File: config.mk
export PLATFORM = ihp-sg13g2
export DESIGN_NAME = pc_fetch_unit
export DESIGN_NICKNAME = d
export VERILOG_FILES = /design/src/rtl/pc_fetch_unit.sv
export SDC_FILE = /design/constraint.sdc
export NUM_CORES = 1
export LEC_CHECK = 0
export BUFFER_PORTS_ARGS = -buffer_cell sg13g2_buf_2
export CORE_ASPECT_RATIO = 0.9
export CORE_MARGIN = 22
export CORE_UTILIZATION = 40
export CTS_CLUSTER_SIZE = 5
export DETAILED_ROUTE_END_ITERATION = 7
export SKIP_CTS_REPAIR_TIMING = 1
export SLEW_MARGIN = 20
export SYNTH_ARGS = -nofsm -noshare
export SYNTH_HDL_FRONTEND = slang
export SYNTH_SLANG_ARGS = --single-unit
File: constraint.sdc
create_clock -name clk -period 4.5 [get_ports clk]
set_input_delay 1.125 -clock clk [delete_from_list [all_inputs] [get_ports clk]]
set_output_delay 1.125 -clock clk [all_outputs]
set_load 0.01 [all_outputs]
File: src/rtl/pc_fetch_unit.sv
// -----------------------------------------------------------------------------
// pc_fetch_unit
//
// Instruction-fetch front end. It holds the program counter, issues one
// instruction-memory request at a time, and fills the IF/ID pipeline register.
// It also handles redirects (trap, MRET, branch, jump), load-use stalls and
// IF/ID flushes.
//
// A redirect that arrives while a request is still outstanding is parked in
// pend/pend_pc. IM_Addr must not move until IM_Ready, so the stale response is
// dropped when it finally lands and fetch restarts at the parked target.
//
// Ports
//   clk, rst          clock; asynchronous active-high reset
//   PcSel             01 branch, 10 jump/jalr, 00/11 sequential
//   Hazard_Stall      load-use stall from decode
//   Hazard_Flush      flush IF/ID to a bubble
//   Branch_Target     redirect target for PcSel=01
//   Jump_Target       redirect target for PcSel=10
//   Trap_Redirect     interrupt/exception taken, target Trap_Vector
//   Mret_Redirect     MRET retiring, target Mepc
//   IM_Req, IM_Addr   fetch request and word-aligned address
//   IM_Ready          one-cycle response strobe; IM_RData is the instruction
//   IF_ID_PC/Instr/Valid  IF/ID pipeline register
//   Fetch_Stall       fetch outstanding; the rest of the pipeline freezes
// -----------------------------------------------------------------------------
module pc_fetch_unit #(
    parameter logic [31:0] RESET_PC  = 32'h0000_0000,
    parameter logic [31:0] NOP_INSTR = 32'h0000_0013
) (
    input  logic        clk,
    input  logic        rst,
    input  logic [1:0]  PcSel,
    input  logic        Hazard_Stall,
    input  logic        Hazard_Flush,
    input  logic [31:0] Branch_Target,
    input  logic [31:0] Jump_Target,
    input  logic        Trap_Redirect,
    input  logic [31:0] Trap_Vector,
    input  logic        Mret_Redirect,
    input  logic [31:0] Mepc,
    output logic        IM_Req,
    output logic [31:0] IM_Addr,
    input  logic        IM_Ready,
    input  logic [31:0] IM_RData,
    output logic [31:0] IF_ID_PC,
    output logic [31:0] IF_ID_Instr,
    output logic        IF_ID_Valid,
    output logic        Fetch_Stall
);

    typedef enum logic {
        FETCH = 1'b0,
        HOLD  = 1'b1
    } state_t;

    state_t      state, state_n;
    logic [31:0] pc, pc_n;
    logic        pend, pend_n;
    logic [31:0] pend_pc, pend_pc_n;
    logic [31:0] hold_instr, hold_instr_n;
    logic [31:0] if_id_pc_n, if_id_instr_n;
    logic        if_id_valid_n;

    logic        redirect;
    logic [31:0] target;
    logic        flush;
    logic        load;
    logic [31:0] load_instr;

    // PcSel=11 is not a redirect; it behaves as sequential fetch.
    assign redirect = Trap_Redirect || Mret_Redirect ||
                      (PcSel == 2'b01) || (PcSel == 2'b10);

    always_comb begin
        if (Trap_Redirect)        target = Trap_Vector;
        else if (Mret_Redirect)   target = Mepc;
        else if (PcSel == 2'b01)  target = Branch_Target;
        else                      target = Jump_Target;
    end

    assign IM_Req      = (state == FETCH);
    assign IM_Addr     = {pc[31:2], 2'b00};
    assign Fetch_Stall = (state == FETCH) && !IM_Ready;

    always_comb begin
        // NOTE: every signal gets a default first, so no path can infer a latch.
        state_n      = state;
        pc_n         = pc;
        pend_n       = pend;
        pend_pc_n    = pend_pc;
        hold_instr_n = hold_instr;
        flush        = Hazard_Flush;
        load         = 1'b0;
        load_instr   = IM_RData;

        unique case (state)
            FETCH: begin
                if (!IM_Ready) begin
                    if (redirect) begin
                        // The address must stay put, so the target is parked.
                        pend_n    = 1'b1;
                        pend_pc_n = target;
                        flush     = 1'b1;
                    end
                end else if (pend || redirect) begin
                    // This response belongs to the wrong path, so it is dropped.
                    pc_n   = redirect ? target : pend_pc;
                    pend_n = 1'b0;
                    flush  = 1'b1;
                end else if (Hazard_Stall) begin
                    hold_instr_n = IM_RData;
                    state_n      = HOLD;
                end else begin
                    load = 1'b1;
                    pc_n = pc + 32'd4;
                end
            end
            HOLD: begin
                if (redirect) begin
                    hold_instr_n = '0;
                    pc_n         = target;
                    flush        = 1'b1;
                    state_n      = FETCH;
                end else if (!Hazard_Stall) begin
                    load       = 1'b1;
                    load_instr = hold_instr;
                    pc_n       = pc + 32'd4;
                    state_n    = FETCH;
                end
            end
            default: state_n = FETCH;
        endcase

        // A flush wins over a load. IF_ID_PC keeps its value in both cases
        // except a real load.
        if_id_pc_n    = IF_ID_PC;
        if_id_instr_n = IF_ID_Instr;
        if_id_valid_n = IF_ID_Valid;
        if (flush) begin
            if_id_instr_n = NOP_INSTR;
            if_id_valid_n = 1'b0;
        end else if (load) begin
            if_id_pc_n    = pc;
            if_id_instr_n = load_instr;
            if_id_valid_n = 1'b1;
        end
    end

    // NOTE: sequential state uses non-blocking assignments only, so every
    // register samples the pre-edge values of the others.
    always_ff @(posedge clk or posedge rst) begin
        if (rst) begin
            state       <= FETCH;
            pc          <= RESET_PC;
            pend        <= 1'b0;
            pend_pc     <= '0;
            hold_instr  <= '0;
            IF_ID_PC    <= '0;
            IF_ID_Instr <= NOP_INSTR;
            IF_ID_Valid <= 1'b0;
        end else begin
            state       <= state_n;
            pc          <= pc_n;
            pend        <= pend_n;
            pend_pc     <= pend_pc_n;
            hold_instr  <= hold_instr_n;
            IF_ID_PC    <= if_id_pc_n;
            IF_ID_Instr <= if_id_instr_n;
            IF_ID_Valid <= if_id_valid_n;
        end
    end

endmodule

## After elaboration in Yosys (flattened, before gate mapping)

Cells that the tools add are included.

- Register bits: 163
- RAM bits: 0
- Word-level logic and storage cells: 67
- Input bits: 169
- Latch bits: 0
- Output and inout bits: 99
- Memory bits (read-only): 0
- Memories kept: 0

- Div/mod/pow operators: 0
- Equality and inequality tests: 6
- $add $sub $neg: 1
- Reduce and logical (&&, ||, !) cells: 12
- Bitwise gates (word level): 3
- $mul: 0
- Multiplexer cells: 37
- Shift operators: 0
- $lt $le $gt $ge: 0

Operators with widths:

| kind | count |
|---|---|
| two-way mux 32 bit | 16 |
| case mux 32 bit (2 select lines) | 2 |
| adder 32 x 3 -> 32 bit (second input constant) | 1 |
| two-way mux 1 bit | 16 |
| != test 2 x 1 -> 1 bit (second input constant) | 3 |
| case mux 1 bit (2 select lines) | 3 |
| AND reduction 3 bit | 2 |
| logical OR 1 bit | 4 |
| AND reduction 2 bit | 2 |
| nonzero test 2 bit | 2 |
| NOT 1 bit | 3 |
| equality test 2 x 1 -> 1 bit (second input constant) | 1 |
| equality test 2 bit (second input constant) | 1 |
| != test 2 bit (second input constant) | 1 |
| logical AND 1 bit | 1 |
| zero test 1 bit | 1 |

## Longest topological paths before layout

Gate-level depths: netlist (run 1).

- Word-level depth: 9
- Gate-level depth with buffers: 11
- Mapped depth without buffers: 6

## Least setup slack after synthesis (run 1)

OpenSTA, ideal clock, no wires.

- Path kind: input to output
- Start point: input IM_Ready
- End point: output Fetch_Stall
- Stages on the path: 6
- Required time: 3.375 ns
- Slack: 1.536 ns
- Arrival: 1.839 ns
- Buffers on the path: 4
- Cells stage by stage: or2_1 > buf_1 > inv_1 > buf_1 > buf_1 > buf_1

- Cells in the longest elaborated chain, start to end: 2

RTL lines:

| item | line | text |
|---|---|---|
| start, declared | 44 | `input logic IM_Ready,` |
| zero test 1 bit | -- |  |
| logical AND 1 bit | 84 | `assign Fetch_Stall = (state == FETCH) && !IM_Ready;` |
| end, declared | 49 | `output logic Fetch_Stall` |

Every way passes these cells.

## Final worst setup path (run 1)

Ends and elaborated chain as after synthesis.

==> results of run 1 <==
## power by group through the flow
stage                     combinational, mW  clock (mW)  sequential, mW
after floorplan                       0.298           0            2.31
after global placement                0.457           0            2.33
after detailed placement              0.466           0            2.33
after CTS                             0.467        1.54            2.31
after global routing                  0.514        1.62            2.33
final                                 0.464        1.54            2.31
## layout by cell type (no fill, tap or decap), drive strengths merged, types with 16 or more instances in the layout
cell type	n
nand3	17
a22oi	85
a21o	16
inv	101
and2	19
nand2b	17
buf	422
nand2	54
mux2	111
nor2	45
nor3	17
dfrbpq	163
o21ai	80
a221oi	27
a21oi	59
## synth_stat cells (2+ instances only)
cell        n
buf_4       5
nand2b_1   17
xor2_1      3
or3_1       3
nand3_1    17
nor2_1     44
nand4_1    12
o21ai_1    80
and2_1     19
nor2b_1    12
a21oi_1    59
mux2_1    109
nor4_1      8
dfrbpq_1  163
nor3_2      4
a21o_1     16
buf_2      22
nand2_1    54
a22oi_1    85
and4_1      2
a221oi_1   27
nor3_1     13
buf_1      84
and3_1      2
or2_1       8
buf_8       8
inv_1      98
mux2_2      2
## final cells by class
cell class,count,area (um2),area share (%)
Tie cell,2,14.5,0.0725
Timing Repair Buffer,373,3190,15.9
Clock buffer,49,1500,7.51
Sequential cell,163,7990,39.9
Clock inverter,3,16.3,0.0816
Multi-Input combinational cell,600,6770,33.8
Inverter,98,533,2.66
## layer usage
| metal | wire, um | track usage [%] |
|---|---|---|
| Metal4 | 649 | 0 |
| Metal2 | 22600 | 22.4 |
| Metal5 | 8 | 0 |
| Metal3 | 19000 | 14.9 |
## logic make-up after synthesis
| kind of cell | Yosys count | synth area share (%) |
|---|---|---|
| flops | 163 | 48.8 |
| other cells | 1 | 0.0443 |
| buf+inv | 217 | 9.80 |
| compound gates | 267 | 17.0 |
| xor+xnor | 4 | 0.355 |
| simple gates | 218 | 11.7 |
| mux | 111 | 12.3 |
## registers in the layout, summed over array words and instances (netlist names)
register     cells
IF_ID_Instr     32
IF_ID_PC        32
IF_ID_Valid      1
hold_instr      32
pc              32
pend             1
pend_pc         32
state            1
## metrics by stage
step / std cells / util [%]
after global placement: 1236 / 45.9
after global routing: 1288 / 49.7
after CTS: 1288 / 49.7
final: 1288 / 49.7
after detailed placement: 1236 / 45.9
after floorplan: 982 / -
## how the worst max path moves through the flow
stage	startpoint	to	slack [ns]	cells past startpoint
floorplan	rst	IF_ID_Instr[0]	0.39	1
global placement	PcSel[1]	hold_instr[11]	1.37	11
detailed placement	PcSel[1]	hold_instr[3]	1.27	11
CTS	IM_Ready	Fetch_Stall	1.51	5
global route	IM_Ready	Fetch_Stall	1.43	5
finish	IM_Ready	Fetch_Stall	1.50	5
## worst register-to-register path: stages, from the launching register on
cell,delay [ns]
dfrbpq_1,0.25
or2_1,0.22
inv_1,0.09
buf_1,0.19
buf_1,0.19
nor2_1,0.26
buf_1,0.22
nor2b_1,0.15
a221oi_1,0.08
o21ai_1,0.06
==> impl_results.md, run 1 <==
* Largest net degree at the start of global routing at 17
* Crit path DAT at about 1.9 ns
* CTS max path bufs at 3
* Final #Nets at around 1,500
* Cell Area, Synth at roughly 16,000 um2
* Comb power frac at 10.8%
* Clock power share at 35.6%
* Initial DRC Count at between 400 and 500
* Setup TNS at 0 ns
* Failing checks: max-fanout violations
* Critical-path top delay cell: buf_1
* Core Area at 40,300 um2
* N_taps at 0
* Post-place setup slack at around 1.3 ns
* Routability cong. at a little under 0.6
* GR Overflow Total at 0
* Register area share after synthesis at approximately half
* Final hold vios at 0
* Die H at ~240 um
* Clk Latency, worst-skew pair at ~0.37 ns
* Hold Path Cell Cnt at 2
* Antenna violations before repair at 0
* Number of buffers added on ports at between 200 and 300
* Vias at between 7,000 and 8,000
* Hold WC Path Type: reg2reg
* Worst Max-Slew Pin Slew at 0.601 ns
* CTS sink count at roughly 160
* Fmax at 0.334 GHz
* Depth of the most critical reg-to-reg path at 9
* # IOs at 268
* Area contributors post-synth: dfrbpq_1 (49%), mux2_1 (12%), a22oi_1 (5.6%), o21ai_1 (4.4%), buf_1 (3.7%)
* Drt pass-1 iters at 5
* Fillers at approximately 2,300
* CTS Root Cell: buf_8
* Global-route wire length before repair at ~62,000 um
* R2R Setup Slk at around 2.7 ns
* Worst-path clk slew at ~0.030 ns
* CTS tree: built
* Dpl cell area at about 18,000 um2
* WHS Endpoint: IF_ID_PC[17]
* Top cell by count, worst path: buf_2
* Worst setup EP type: output port
* CP Cell Sequence: buf_2 > or2_1 > inv_1 > buf_1 > buf_2
* Syn avg cell area at between 15 and 20 um2
* RSZ-0062 raised after global routing: no
* CP Data Required Time at approximately 3.4 ns
* Pwr Total at 4.31 mW
* Antenna diode count at 0
* Switch Pwr at between 0.8 and 0.9 mW
* # H-tree levels at 5
* Hold WS at 0.287 ns
* Final Cycle Share at roughly 67%
* Vias in the first global route at roughly 8,400
* Net switching fraction of the power at 19.1%
* Pleak at 1390 nW
* CP max stage delay at roughly 0.22 ns
* TritonCTS Buffers at between 40 and 50
* CP Class: in2out
* Initial core utilization at between 40% and 50%
* Max-slew headroom at about three quarters
* Outcome: complete, but fails checks
* Final setup fails at 0
* Die area at roughly 61,000 um2
* Synth top area share at 48.8%
* Post-DP HPWL at approximately 35,000 um
* CP delay by family, top: buffers and inverters
* Final instance area at approximately 20,000 um2
* R2r endpoint: pc[30]
* Worst-path maximum fanout at 8
* Post-synth top area cell: dfrbpq_1
* Setup ws final at 1.50 ns
* Final Max Tran Viols at 0
* Pint at around 3.5 mW
* Synthesis Warnings at 1
* Max cap viols at 0
* Cells after synthesis at between 900 and 1,000
* Post-Route WL at roughly 42,000 um
* VDD IR max at roughly 0.0048 V
* Area Growth Syn to Fin at 22.3%
* DRC at 0
* Proportion of layout cells with a drive suffix above 1 at between 20% and 30%
* All-Layer GR Usage at approximately 9.1%
* Max-fanout violation count at 1
* Crit path launch type: primary input
* Cell row count at 50
* Hold_sp: IF_ID_PC[17]
* R2r startpoint: state
* Number of synthesized register bits at approximately 160
* Skew final at a little under 0.007 ns
* Reg power frac at between 50% and 60%
* Detail Route Antenna Nets at 0
* PD cells at between 200 and 250 nW/um2
* Top_reg_cell synth: dfrbpq_1
* WL per Instance at 32.8 um
* Routed vias/inst at 6.18
* Die width at roughly 260 um
* Tmin final at 3.00 ns
* Distinct cells, synth at 33
* Worst path bufs/invs at 4
Note: power is estimated with default switching activity, not from simulation.
==> inputs of run 2 (changes only) <==
Settings changed: ABC_AREA from default to 1, PLACE_DENSITY from default to 0.66.
Clock period 4.5 ns to 2.5 ns, I/O delays scaled along.
==> run 2 against run 1 <==
Net effect: the run still ends with max-fanout violations unresolved; synthesized cell count rose by 19%; setup slack got worse by 0.98 ns; first-iteration DRC count is 22% lower; routed wire length up 2.5%; critical endpoint is now IF_ID_Instr[17]; clock power increased by 81%; non-clock buffer count rose by 38; highest routed layer is now Metal4; critical path depth grew 8.
==> impl_results.md, run 2 <==
* Max cap viols at 0
* Most frequent cells in the layout: buf_2 (279), o21ai_1 (219), nand2_1 (177)
* Most frequent cell after synthesis: o21ai_1
* Distinct cells, synth at 27
* Reg power frac at 52.7%
* Cell row count at 50
* Initial DRC Count at 363
* TritonCTS Buffers at 49
* Area Growth Syn to Fin at 24.7%
* Pleak at ~1400 nW
* Vias in the first global route at about 9,000
* RSZ-0062 raised after global routing: no
* Worst setup EP type: flop
* CP Data Required Time at around 2.7 ns
* CTS tree: built
* Max-fanout violation count at 1
* Metal3 usage at 14.9%
* N_taps at 0
* Skew final at approximately 0.016 ns
* DRC at 0
* Worst-path maximum fanout at 8
* Max-slew headroom at 86.6%
* Die width at roughly 260 um
* Pint at between 6 and 7 mW
* CTS sink count at ~160
* Pwr Total at approximately 7.7 mW
* Die area at 61,400 um2
* Worst-path clk slew at about 0.03 ns
* Net switching fraction of the power at between 10% and 20%
* Metal2 Use GR at 23.0%
* Metal3 wire len at between 15,000 and 20,000 um
* Crit path launch type: primary input
* Top_reg_cell synth: dfrbpq_1
* Cell Area, Synth at about 17,000 um2
* # H-tree levels at 5
* Largest net degree at the start of global routing at 17
* VDD IR max at between 0.008 and 0.009 V
* Post-DP HPWL at about 36,000 um
* Routability cong. at around 0.54
* Final Max Tran Viols at 0
* Core Area at 40,600 um2
* Worst Max-Slew Pin Slew at 0.337 ns
* Top cells by count, synth: o21ai_1 (219), nand2_1 (177), dfrbpq_1 (163), inv_1 (103), buf_1 (93)
* Clk Latency, worst-skew pair at 0.38 ns
* Comb power frac at approximately 11%
* PD cells at approximately 370 nW/um2
* Cells after synthesis at 1,170
* Post-Route WL at 43,300 um
* GR Overflow Total at 0
* Syn avg cell area at ~14 um2
* Tmin final at between 1.5 and 2 ns
* Most used routing layer: Metal2
* Initial core utilization at roughly two fifths
* Outcome: complete, but fails checks
* Final #Nets at 1,690
* Routed length on Metal4 at 1180 um
* Final hold vios at 0
* Most common cell after layout, fill and taps aside: buf_2
* Vias at 8,986
* Drt pass-1 iters at 4
* Crit path DAT at 2.22 ns
* Final Cycle Share at around 79%
* Post-place setup slack at ~0.13 ns
* Synthesis Warnings at 1
* Dpl cells at 1,470
* Number of buffers added on ports at 265
* CP Class: in2reg
* Clock power share at a little over a third
* Failing checks: max-fanout violations
* Setup ws final at about 0.52 ns
* Setup TNS at 0 ns
* CTS Root Cell: buf_8
* Synth top area share at 48.1%
* Routing usage on Metal4 at 0%
* Hold WC Path Type: reg2reg
* Antenna violations before repair at 0
* Register area share after synthesis at 48.1%
* Detail Route Antenna Nets at 0
* Proportion of layout cells with a drive suffix above 1 at 22.7%
* Global-route wire length before repair at 65,000 um
* Routed vias/inst at a little under 6
* Area contributors post-synth: dfrbpq_1 (48%), o21ai_1 (12%), nand2_1 (7.7%), a22oi_1 (4.4%), nand3_1 (4.4%)
* Switch Pwr at between 1 and 1.5 mW
* Fin cells at 1,522
* WL per Instance at 28.5 um
* All-Layer GR Usage at a little under a tenth
* Die H at 237 um
* Wl on Metal2 at roughly 23,000 um
* Number of synthesized register bits at ~160
* # IOs at ~270
* Post-synth top area cell: dfrbpq_1
* Antenna diode count at 0
* CTS max path bufs at 3
* Fmax at 0.505 GHz
* Final setup fails at 0
[run 2: cell type report]
| cell class | count | area, um2 |
|---|---|---|
| Tie cell | 2 | 14.5 |
| Clock inverter | 3 | 16.3 |
| Fill cell | 2430 | 19800 |
| Inverter | 107 | 595 |
| Clock buffer | 49 | 1500 |
| Multi-Input combinational cell | 787 | 7070 |
| Timing Repair Buffer | 411 | 3520 |
| Sequential cell | 163 | 7990 |
[run 2: stage by stage]
stage / hold WS, ns / instance area [um2] / utilization, %
2_1_floorplan: 0.265 / 16600 / -
3_3_place_gp: 0.277 / 19200 / 47.3
3_5_place_dp: 0.280 / 19200 / 47.3
4_1_cts: 0.289 / 20700 / 51.1
5_1_grt: 0.299 / 20700 / 51.1
6_report: 0.285 / 20700 / 51.1
[run 2: worst max-delay path, cell delays in order]
cell and delay, ns:
buf_2 0.07, nor2_2 0.11, nand2_1 0.20, inv_2 0.13, o21ai_1 0.13, nor2_1 0.16
inv_4 0.08, nor2_2 0.08, nand2_2 0.16, inv_2 0.11, buf_1 0.19, o21ai_1 0.09
o21ai_1 0.09
[run 2: per-layer routing]
metal	part of all wire [%]	up-vias
Metal4	2.7	0
Metal1	-	4722
Metal2	53	4107
Metal5	0	-
Metal3	44	157
[run 2: cell families (layout without fill, tap and decap cells)]
kind of cell | count (synthesis) | in the layout | synth area share [%]
simple gates | 433 | 433 | 21.5
compound gates | 346 | 346 | 20.3
mux | 3 | 3 | 0.328
xor+xnor | 5 | 5 | 0.437
other cells | 1 | 2 | 0.0437
buf+inv | 219 | 570 | 9.27
flops | 163 | 163 | 48.1
[run 2: power by group through the flow]
stage | Clock, mW | Combinational [mW] | Sequential [mW]
after floorplan | 0 | 0.557 | 4.06
after global placement | 0 | 0.853 | 4.08
after detailed placement | 0 | 0.865 | 4.09
after CTS | 2.80 | 0.871 | 4.06
after global routing | 2.93 | 0.969 | 4.08
final | 2.78 | 0.867 | 4.06
[run 2: worst paths after layout]
path / slack [ns] / cells past startpoint / end / startpoint
min in group asynchronous: 0.55 / 2 / hold_instr[0] / rst
setup reg to reg: 0.67 / 10 / pc[26] / pc[5]
hold / removal: 0.29 / 2 / IF_ID_PC[10] / IF_ID_PC[10]
setup / recovery: 0.52 / 13 / IF_ID_Instr[17] / Trap_Redirect
max in group asynchronous: 1.25 / 5 / pend_pc[17] / rst
hold reg to reg: 0.29 / 2 / IF_ID_PC[10] / IF_ID_PC[10]
